[src/rtl/sisc_mem_arb.sv]
// Memory-port arbiter for SISC: shares one single-ported memory between
// instruction fetch and load/store, with a fetch-starvation bound and an access timeout.
module sisc_mem_arb #(
    parameter int AW         = 16,
    parameter int DW         = 32,
    parameter int STARVE_MAX = 3,
    parameter int TIMEOUT    = 15
) (
    input  logic          clk,
    input  logic          rst_f,
    input  logic          if_req,
    input  logic [AW-1:0] if_addr,
    output logic          if_gnt,
    output logic          if_done,
    input  logic          d_req,
    input  logic          d_we,
    input  logic [AW-1:0] d_addr,
    input  logic [DW-1:0] d_wdata,
    output logic          d_gnt,
    output logic          d_done,
    output logic          err,
    output logic [DW-1:0] rd_data,
    output logic          mem_en,
    output logic          mem_we,
    output logic [AW-1:0] mem_addr,
    output logic [DW-1:0] mem_wdata,
    input  logic [DW-1:0] mem_rdata,
    input  logic          mem_ack
);

    localparam int SW = $clog2(STARVE_MAX + 1) + 1;
    localparam int BW = $clog2(TIMEOUT) + 1;
    localparam logic [SW-1:0] STARVE_LIM = SW'(STARVE_MAX);
    localparam logic [BW-1:0] BUSY_LIM   = BW'(TIMEOUT - 1);

    typedef enum logic [1:0] {
        IDLE    = 2'b00,
        BUSY_IF = 2'b01,
        BUSY_D  = 2'b10
    } state_t;

    state_t        state;
    logic [SW-1:0] starve_cnt;
    logic [BW-1:0] busy_cnt;
    logic          fetch_wins;

    // Data normally wins a tie; fetch is forced once it has lost STARVE_MAX times in a row.
    assign fetch_wins = if_req && (!d_req || (starve_cnt == STARVE_LIM));

    always_ff @(posedge clk or posedge rst_f) begin
        if (rst_f) begin
            state      <= IDLE;
            starve_cnt <= '0;
            busy_cnt   <= '0;
            if_gnt     <= 1'b0;
            if_done    <= 1'b0;
            d_gnt      <= 1'b0;
            d_done     <= 1'b0;
            err        <= 1'b0;
            rd_data    <= '0;
            mem_en     <= 1'b0;
            mem_we     <= 1'b0;
            mem_addr   <= '0;
            mem_wdata  <= '0;
        end else begin
            if_gnt  <= 1'b0;
            d_gnt   <= 1'b0;
            if_done <= 1'b0;
            d_done  <= 1'b0;
            err     <= 1'b0;
            case (state)
                IDLE: begin
                    if (fetch_wins) begin
                        state      <= BUSY_IF;
                        if_gnt     <= 1'b1;
                        mem_en     <= 1'b1;
                        mem_we     <= 1'b0;
                        mem_addr   <= if_addr;
                        mem_wdata  <= '0;
                        starve_cnt <= '0;
                        busy_cnt   <= '0;
                    end else if (d_req) begin
                        state     <= BUSY_D;
                        d_gnt     <= 1'b1;
                        mem_en    <= 1'b1;
                        mem_we    <= d_we;
                        mem_addr  <= d_addr;
                        mem_wdata <= d_wdata;
                        busy_cnt  <= '0;
                        if (if_req && (starve_cnt != STARVE_LIM))
                            starve_cnt <= starve_cnt + 1'b1;
                    end
                end
                BUSY_IF, BUSY_D: begin
                    // An ack on the timeout cycle still counts as a normal completion.
                    if (mem_ack || (busy_cnt == BUSY_LIM)) begin
                        state  <= IDLE;
                        mem_en <= 1'b0;
                        mem_we <= 1'b0;
                        if (state == BUSY_IF)
                            if_done <= 1'b1;
                        else
                            d_done <= 1'b1;
                        if (!mem_ack)
                            err <= 1'b1;
                        else if (!mem_we)
                            rd_data <= mem_rdata;
                    end else begin
                        busy_cnt <= busy_cnt + 1'b1;
                    end
                end
                default: begin
                    state  <= IDLE;
                    mem_en <= 1'b0;
                    mem_we <= 1'b0;
                end
            endcase
        end
    end

endmodule

[config.mk]
export PLATFORM = asap7
export DESIGN_NAME = sisc_mem_arb
export DESIGN_NICKNAME = d
export VERILOG_FILES = /design/src/rtl/sisc_mem_arb.sv
export SDC_FILE = /design/constraint.sdc
export NUM_CORES = 1
export LEC_CHECK = 0
export BUFFER_PORTS_ARGS = -buffer_cell BUFx2_ASAP7_75t_R
export CORE_UTILIZATION = 45
export CORNER = BC
export DETAILED_ROUTE_END_ITERATION = 16
export HOLD_SLACK_MARGIN = 10.0
export PLACE_DENSITY = 0.86
export SETUP_SLACK_MARGIN = 20.0
export SYNTH_ARGS = -nofsm -noshare
export SYNTH_HDL_FRONTEND = slang
export SYNTH_SLANG_ARGS = --single-unit
[constraint.sdc]
# times in ps, capacitances in fF
create_clock -name clk -period 260 [get_ports clk]
set_clock_uncertainty 20 [all_clocks]
set_input_delay 52 -clock clk [delete_from_list [all_inputs] [get_ports clk]]
set_output_delay 52 -clock clk [all_outputs]
set_load 1 [all_outputs]
==> flow_summary.ini, run 1 <==
[floorplanning]
core-area_um2 = 144
io_pins = 189
die_width_um = 14.1
die_area_um2 = 200
start_util_pct = 46.2
die_y_um = 14.1
num_rows = 44

[cells_and_area]
final_cell_mix = BUFx2 (322), DFFASRHQNx1 (97), TIEHIx1 (97), INVx1 (96), AO21x1 (51)
nNetsFinal = 967
regArea_um2 = 36.8
multiInputGateArea_um2 = 22.4
postLayoutCoreUtil_pct = 67.3
drive_above_1_share_pct = 49.5
area_growth_pct = 45.6
layout_commonest_cell = BUFx2
fillCellCount = 637
fin_area_um2 = 96.7
diodes = 0

[place]
placed_cell_area_um2 = 85.1
place_congestion = 0.599
hpwl_um = 1170
port_buffers = 188

[setup_path]
arrival_ps = 258
critical_path.max_fanout = 29
slowest_delay_ps = 61
critPathKind = reg -> reg
worst-path-buf-inv = 1
start_kind = flip-flop
cp_cell_sequence = AND2x4, OAI21x1, AO21x1, OA22x2, BUFx2
critPathTopFamily = compound AO/OA/AOI/OAI gates
cp.required_ps = 287
slowest_stage = DFFASRHQNx1
crit_path_end_kind = flip-flop

[yosys]
yosysSeqAreaShare_pct = 55.4
ys_ff_latch = 97
synth_fa_ha_area_share_pct = 0
syn_area_um2 = 66.4
yosys_most_used_dff = DFFASRHQNx1
synthDistinctLibCells = 28
avgSynthCellArea_um2 = 0.147
ys_async_sr_fraction_pct = 100
synthCells = 452
synth-simple-area-share_pct = 14.9
yosys_warnings = 1
synth_compound_area_share_pct = 18.6
synth_comb_area_leader = compound AO/OA/AOI/OAI gates
synth_xor_area_share_pct = 0.264

[drt]
highest_layer = M5
totalWireLength_um = 1760
wl_per_cell_um = 1.84
viasPerCell = 6.02
vias = 5765
initialDrtViolationCount = 148
first_pass_iters = 6
drcViolationCount = 0
wl_m3_um = 865
drt-m2-wl_um = 545
postRouteAntennaNets = 0
wl_m4_um = 260

[cts]
cts_tree = built
cts_buffers = 9
numClockSinks = 97
ctsResizeCount = 0
root_buffer = BUFx4
cts_htree_levels = 3
clk_latency_ps = 49
cts.path.max_buffers = 2
postCtsSetupRepairBufs = 0
clk_pin_slew_ps = 22

[power_and_ir_drop]
ir_worst_vdd_uv = 7130
powerDensity_nw_per_um2 = 29000
power_leakage_nw = 45.7

[sta]
worstMarginPinSlew_ps = 156
period_share_pct = 89.0
period_needed_ps = 231
finalSetupTns_ps = 0
rsz0062_at_grt = false
relSlewSlack_pct = 51.4
setup_viol = 0
slew_viol_final = 0
hold_viol_final = 0
clock.fmax_mhz = 4320

[min_path]
hold_class = in -> reg

[global_route]
gr-total-overflow = 0
grt_pass1_wl_um = 2780
grt_pass1_vias = 5767
grt_max_degree = 52
grt_usage_pct = 10.9

[status]
outcome = finished, final reports clean

[run]
max_cap_viol_count = 0
==> cell usage after synthesis, types with 4 or more instances <==
cell type / number / share of area (%)
DFFASRHQNx1: 97 / 55
BUFx6f: 4 / 0.88
NAND2x1: 34 / 4.5
AND3x1: 36 / 4.7
AO21x1: 51 / 6.7
AND2x2: 24 / 3.2
BUFx3: 7 / 0.92
NOR2x1: 8 / 1.1
BUFx2: 12 / 1.3
INVx1: 97 / 6.4
OA22x2: 16 / 3.5
AND4x1: 5 / 0.77
OA21x2: 35 / 5.4
==> repair_timing <==
item / in CTS / in global routing
endpoints found under the hold margin: 103 / 0
hold buffers: 134 / 0
endpoints found under the setup margin: 0 / 0
==> worst paths after layout <==
kind / start / to / slack, ps / depth (start not counted)
setup / recovery: state[0]$_DFFE_PP0P_ / mem_addr[1]$_DFFE_PP0P_ / 29 / 5
hold / removal: d_wdata[25] / mem_wdata[25]$_DFFE_PP0P_ / 13 / 4
setup reg to reg: state[0]$_DFFE_PP0P_ / mem_addr[1]$_DFFE_PP0P_ / 29 / 5
hold reg to reg: starve_cnt[2]$_DFFE_PP0P_ / starve_cnt[2]$_DFFE_PP0P_ / 22 / 1
max in group asynchronous: rst_f / mem_wdata[8]$_DFFE_PP0P_ / 131 / 5
min in group asynchronous: rst_f / rd_data[9]$_DFFE_PP0P_ / 18 / 4
==> through the flow <==
stage	setup slack [ps]	hold WS, ps	total power [W]	instances
finish	28.7	13.2	0.00280	958
global route	23.5	10.6	0.00290	958
CTS	35.2	11.3	0.00278	958
detailed placement	30.1	20.8	0.00235	808
global placement	32.5	21.0	0.00233	808
floorplan	63.9	18.1	0.00202	548
==> worst register-to-register path, delay by kind of cell (launching register included) <==
kind | cells | stage delay, ps
flops | 1 | 61
compound gates | 3 | 110
buf+inv | 1 | 13
simple gates | 1 | 24
==> metal layers <==
| layer | global-route usage [%] | vias up |
|---|---|---|
| M1 | - | 2161 |
| M3 | 22.7 | 530 |
| M2 | 22.2 | 2988 |
| M4 | 4.89 | 86 |
| M7 | 0 | - |
| M6 | 0 | 0 |
| M5 | 3.80 | 0 |
==> state kept, by name (all words and copies together), names as in the netlist, 2 cells and up <==
register    cells
busy_cnt        5
rd_data        32
starve_cnt      3
state           2
mem_addr       16
mem_wdata      32
==> area by class of cell <==
| type | count | area share (%) |
|---|---|---|
| clock buffer | 11 | 1.37 |
| clock inverter | 5 | 0.452 |
| inverter | 98 | 4.48 |
| multi-input combinational | 230 | 23.2 |
| sequential | 97 | 38.0 |
| tap | 88 | 2.65 |
| tie | 97 | 4.39 |
| timing repair buffer | 332 | 25.4 |
==> cells by family (layout without fill, tap and decap cells) <==
group           after synthesis  in the layout
other cells                   1             97
buf+inv                     124            446
xor+xnor                      1              1
flops                        97             97
simple gates                111            111
compound gates              118            118
==> report_power, final <==
part           total (W)  switching [W]  leakage (nW)  internal, W
logic            0.00142       0.000660          33.0     0.000760
registers        0.00105       0.000141          11.3     0.000905
clock network   0.000337       0.000197          1.39     0.000139
total            0.00280       0.000998          45.7      0.00180
(Power assumes the default switching activity.)
==> inputs of run 2 (changes only) <==
BUFFER_PORTS_ARGS = not set   (was -buffer_cell BUFx2_ASAP7_75t_R)
DONT_BUFFER_PORTS = 1   (was not set)
PLACE_DENSITY = 0.74   (was 0.86)
==> run 2 against run 1 <==
Net effect: power decreased by 3.3%; global-route usage shrank 1.5 points; sequential power is essentially flat; via count decreased by 0.87%; worst hold slack got worse by 0.082 ps; worst setup slack worse by 6.4 ps; core utilization decreased by 3.5 points; routed wire length rose by 2.5%; register-to-register slack got worse by 6 ps; flip-flop and latch count is the same.
==> flow_summary.ini, run 2 (synthesis gave the netlist of run 1 again) <==
[status]
outcome = finished, final reports clean

[sta]
setup_viol = 0
period_needed_ps = 238
finalSetupTns_ps = 0
hold_viol_final = 0
worstMarginPinSlew_ps = 154
period_share_pct = 91.4
relSlewSlack_pct = 51.9
slew_viol_final = 0
clock.fmax_mhz = 4210
rsz0062_at_grt = false

[drt]
initialDrtViolationCount = 157
postRouteAntennaNets = 0
first_pass_iters = 4
drcViolationCount = 0
totalWireLength_um = 1800
vias = 5715
viasPerCell = 6.47
wl_per_cell_um = 2.04

[cts]
ctsResizeCount = 0
cts_tree = built
clk_pin_slew_ps = 23
numClockSinks = 97
cts.path.max_buffers = 2
root_buffer = BUFx4
cts_htree_levels = 3
clk_latency_ps = 50
cts_buffers = 9

[cells_and_area]
nNetsFinal = 892
area_growth_pct = 38.0
fillCellCount = 613
regArea_um2 = 36.8
fin_area_um2 = 91.6
final_cell_mix = BUFx2 (241), DFFASRHQNx1 (97), TIEHIx1 (97), INVx1 (96), AO21x1 (51)
drive_above_1_share_pct = 44.8
fin_cells = 883
layout_commonest_cell = BUFx2
multiInputGateArea_um2 = 22.4
top_regs = mem_wdata: 32 flops, rd_data: 32 flops, mem_addr: 16 flops
diodes = 0

[global_route]
grt_use_m3_pct = 17.7
grt_max_degree = 44
busiest_layer = M2
grt_pass1_wl_um = 2420
gr-total-overflow = 0
use_m4_pct = 5.42
grt_usage_pct = 9.48
grt_pass1_vias = 4731
use_m2_pct = 21.0

[setup_path]
cp.required_ps = 277
critPathKind = reg -> reg
arrival_ps = 254
crit_path_end_kind = flip-flop
start_kind = flip-flop
critical_path.max_fanout = 37

[power_and_ir_drop]
powerDensity_nw_per_um2 = 29600
power_leakage_nw = 43.3
ir_worst_vdd_uv = 6820

[floorplanning]
start_util_pct = 46.2
io_pins = 189
core-area_um2 = 144
die_area_um2 = 200
die_width_um = 14.1
die_y_um = 14.1
num_rows = 44

[place]
placed_cell_area_um2 = 71.9
port_buffers = 0
hpwl_um = 1060
place_inst = 624
place_congestion = 0.583

[run]
max_cap_viol_count = 0

[min_path]
hold_class = in -> reg
==> run 2: changes by cell type in the layout (fill, tap and decap cells not counted) <==
cell,previous run,this run
INVx4,1,2
BUFx3,6,10
BUFx2,322,241
BUFx6f,4,6
BUFx12,1,2
INVx3,3,1
==> run 2: repair_timing <==
item	4_1_cts	5_1_grt
endpoints found under the setup margin	0	8
hold endpoints to repair	115	51
setup buffers	0	2
hold buffers	130	111
==> run 2: cell type report <==
| class | instances | area share (%) |
|---|---|---|
| Sequential cell | 97 | 40.2 |
| Multi-Input combinational cell | 230 | 24.5 |
| Timing Repair Buffer | 257 | 21.1 |
| Inverter | 98 | 4.73 |
| Tie cell | 97 | 4.63 |
| Tap cell | 88 | 2.80 |
| Clock buffer | 12 | 1.70 |
| Clock inverter | 4 | 0.414 |
==> run 2: power breakdown <==
| group | switching, W | internal, W |
|---|---|---|
| logic | 0.000633 | 0.000666 |
| registers | 0.000144 | 0.000904 |
| clock network | 0.000200 | 0.000163 |
==> run 2: per-layer routing <==
layer / vias to the layer above / wire length, µm
M7: - / 0
M6: 0 / 0
M5: 2 / 84
M4: 100 / 320
M3: 635 / 854
M2: 2966 / 543
M1: 2012 / -
==> run 2: final timing paths <==
kind / depth (start not counted) / endpoint / slack (ps) / from
setup reg to reg: 7 / mem_addr[5]$_DFFE_PP0P_ / 22 / starve_cnt[0]$_DFFE_PP0P_
setup / recovery: 7 / mem_addr[5]$_DFFE_PP0P_ / 22 / starve_cnt[0]$_DFFE_PP0P_
max in group asynchronous: 4 / rd_data[26]$_DFFE_PP0P_ / 168 / rst_f
min in group asynchronous: 4 / rd_data[14]$_DFFE_PP0P_ / 13 / rst_f
hold reg to reg: 1 / starve_cnt[2]$_DFFE_PP0P_ / 21 / starve_cnt[2]$_DFFE_PP0P_
hold / removal: 4 / mem_wdata[20]$_DFFE_PP0P_ / 13 / d_wdata[20]
==> run 2: worst max-delay path, cell delays in order (launching register included) <==
cell,delay [ps]
DFFASRHQNx1,59
NOR2x1,21
AOI22x1,16
BUFx3,31
AND2x2,25
BUFx2,13
OA22x2,16
BUFx2,14
==> run 2: stage by stage <==
stage               hold WS (ps)  setup slack [ps]  total power (W)  util (%)
finish                      13.1              22.2          0.00271      63.7
detailed placement          19.8              36.0          0.00209      50.0
floorplan                   18.1              63.9          0.00202         -
global placement            19.2              39.4          0.00207      50.0
global route                10.1              17.7          0.00280      63.7
CTS                        -6.71              23.0          0.00259      58.0
==> inputs of run 3 (changes only) <==
ABC_AREA = 1   (was not set)
==> run 3 against run 2 <==
Net effect: critical path depth down 1; worst setup slack worse by 4.9 ps; die area up 5.0%; power up 8.2%; routed wire length down 2.7%; global-route usage down 0.58 points; critical path type unchanged.
==> flow_summary.ini, run 3 <==
[status]
outcome = finished, final reports clean

[cells_and_area]
layout_commonest_cell = BUFx2
drive_above_1_share_pct = 44.7
fillCellCount = 657
postLayoutCoreUtil_pct = 64.3
top_regs = mem_wdata: 32 flops, rd_data: 32 flops, mem_addr: 16 flops
diodes = 0
area_growth_pct = 38.2
final_cell_mix = BUFx2 (262), INVx1 (98), DFFASRHQNx1 (97), TIEHIx1 (97), NAND2x1 (64)
nNetsFinal = 941

[setup_path]
slowest_delay_ps = 59
rr_worst_depth = 6
critPathTopFamily = simple AND/OR/NAND/NOR gates
cp.required_ps = 285
cp_cell_sequence = NAND2x2, NOR2x2, BUFx6f, AND2x2, BUFx2, AO22x1
arrival_ps = 267
critPathKind = reg -> reg
slowest_stage = DFFASRHQNx1
cp_num_cells = 6
crit_path_end_kind = flip-flop
worst-path-buf-inv = 2
start_kind = flip-flop
critical_path.max_fanout = 49

[drt]
vias = 5709
drt-m2-wl_um = 533
highest_layer = M6
totalWireLength_um = 1760
first_pass_iters = 4
initialDrtViolationCount = 178
wl_m4_um = 215
drcViolationCount = 0
viasPerCell = 6.11
postRouteAntennaNets = 0
wl_per_cell_um = 1.88
wl_m3_um = 855

[floorplanning]
start_util_pct = 46.6
die_area_um2 = 210
die_width_um = 14.5
io_pins = 189
num_rows = 45
core-area_um2 = 151
die_y_um = 14.5

[yosys]
yosysSeqAreaShare_pct = 52.3
synthCells = 476
synthDistinctLibCells = 24
synth.largest_area_cell = DFFASRHQNx1
yosys_most_used_dff = DFFASRHQNx1
yosys_warnings = 1
yosysTopAreaCellShare_pct = 52.3
avgSynthCellArea_um2 = 0.148
yosysMostFrequentCell = INVx1
ys_ff_latch = 97
synth.top_cells.by_count = INVx1 (99), DFFASRHQNx1 (97), NAND2x1 (64)
syn_area_um2 = 70.3
synthTopCellsByArea = DFFASRHQNx1 (52%), NAND2x1 (8.0%), AOI21x1 (6.6%)
ys_async_sr_fraction_pct = 100

[sta]
slew_viol_final = 0
period_share_pct = 93.3
period_needed_ps = 243
finalSetupTns_ps = 0
worstMarginPinSlew_ps = 157
clock.fmax_mhz = 4120
setup_viol = 0
hold_viol_final = 0
relSlewSlack_pct = 50.9
rsz0062_at_grt = false

[global_route]
grt_pass1_vias = 4906
gr-total-overflow = 0
grt_usage_pct = 8.90
grt_max_degree = 98
grt_pass1_wl_um = 2400

[cts]
cts_buffers = 9
cts_htree_levels = 3
cts_tree = built
root_buffer = BUFx4
clk_latency_ps = 50
clk_pin_slew_ps = 23
numClockSinks = 97
cts.path.max_buffers = 2

[power_and_ir_drop]
ir_worst_vdd_uv = 8960
power_leakage_nw = 45.3
powerDensity_nw_per_um2 = 30200

[place]
place_congestion = 0.579
hpwl_um = 1050
port_buffers = 0

[min_path]
hold_class = in -> async

[run]
max_cap_viol_count = 0
[run 3: changes by cell type after synthesis, sizes merged, moves of 5 or more]
cell	before	now
NAND2	34	66
AND4	5	0
INV	98	104
AND2	25	34
AOI21	2	40
AO22	1	32
OA22	16	0
AO21	53	1
AND3	36	3
NOR2	8	26
[run 3: what timing repair did]
item / 4_1_cts / 5_1_grt
hold buffers: 134 / 128
setup buffers: 0 / 9
setup endpoints to repair: 0 / 33
hold endpoints to repair: 174 / 128
gates resized for setup: 0 / 1
[run 3: path summary, 6_finish.rpt]
| check | endpoint | from | slack [ps] |
|---|---|---|---|
| min reg2reg | mem_en$_DFFE_PP0P_ | mem_en$_DFFE_PP0P_ | 21 |
| max | mem_wdata[10]$_DFFE_PP0P_ | state[0]$_DFFE_PP0P_ | 17 |
| max reg2reg | mem_wdata[10]$_DFFE_PP0P_ | state[0]$_DFFE_PP0P_ | 17 |
| min in group clk | mem_wdata[30]$_DFFE_PP0P_ | d_wdata[30] | 17 |
| min | rd_data[3]$_DFFE_PP0P_ | rst_f | 13 |
| max in group asynchronous | busy_cnt[2]$_DFFE_PP0P_ | rst_f | 156 |
[run 3: where the power goes]
part           internal (W)  switching [W]
registers          0.000909       0.000142
clock network      0.000139       0.000197
logic              0.000762       0.000782
[run 3: cell families after synthesis]
group / share of synthesized area (%)
flip-flops: 52.3
XOR/XNOR: 0.913
other: 0.0623
buffers and inverters: 10.7
AO/OA/AOI/OAI: 18.7
AND/OR/NAND/NOR: 17.2
[run 3: layout make-up]
type	instances	area, µm²	area share (%)
clock buffer	11	1.33	1.37
clock inverter	5	0.437	0.451
inverter	104	4.65	4.79
multi-input combinational	250	25.9	26.7
sequential	97	36.8	37.9
tap	90	2.62	2.70
tie	97	4.24	4.37
timing repair buffer	280	21.1	21.7
[run 3: metrics by stage]
step / power [W] / hold WS, ps / area, µm² / std cells / setup WS, ps
after floorplan: 0.00214 / 16.9 / 74.5 / 572 / 63.1
after global placement: 0.00218 / 18.9 / 75.4 / 647 / 46.7
after detailed placement: 0.00220 / 20.7 / 75.4 / 647 / 40.9
after CTS: 0.00277 / -19.1 / 86.9 / 797 / 24.0
after global routing: 0.00303 / 13.9 / 97.1 / 934 / 20.2
final: 0.00293 / 13.5 / 97.1 / 934 / 17.3
[run 3: per-layer routing]
metal	GRT usage (%)	up-vias
M7	0	-
M6	0	0
M5	5.01	2
M4	3.07	123
M3	17.4	460
M2	18.4	3040
M1	-	2084
[run 3: worst reg2reg max path: stages, from the launching register on]
cell         delay, ps
DFFASRHQNx1         59
NAND2x2             23
NOR2x2              14
BUFx6f              23
AND2x2              68
BUFx2               13
AO22x1              18
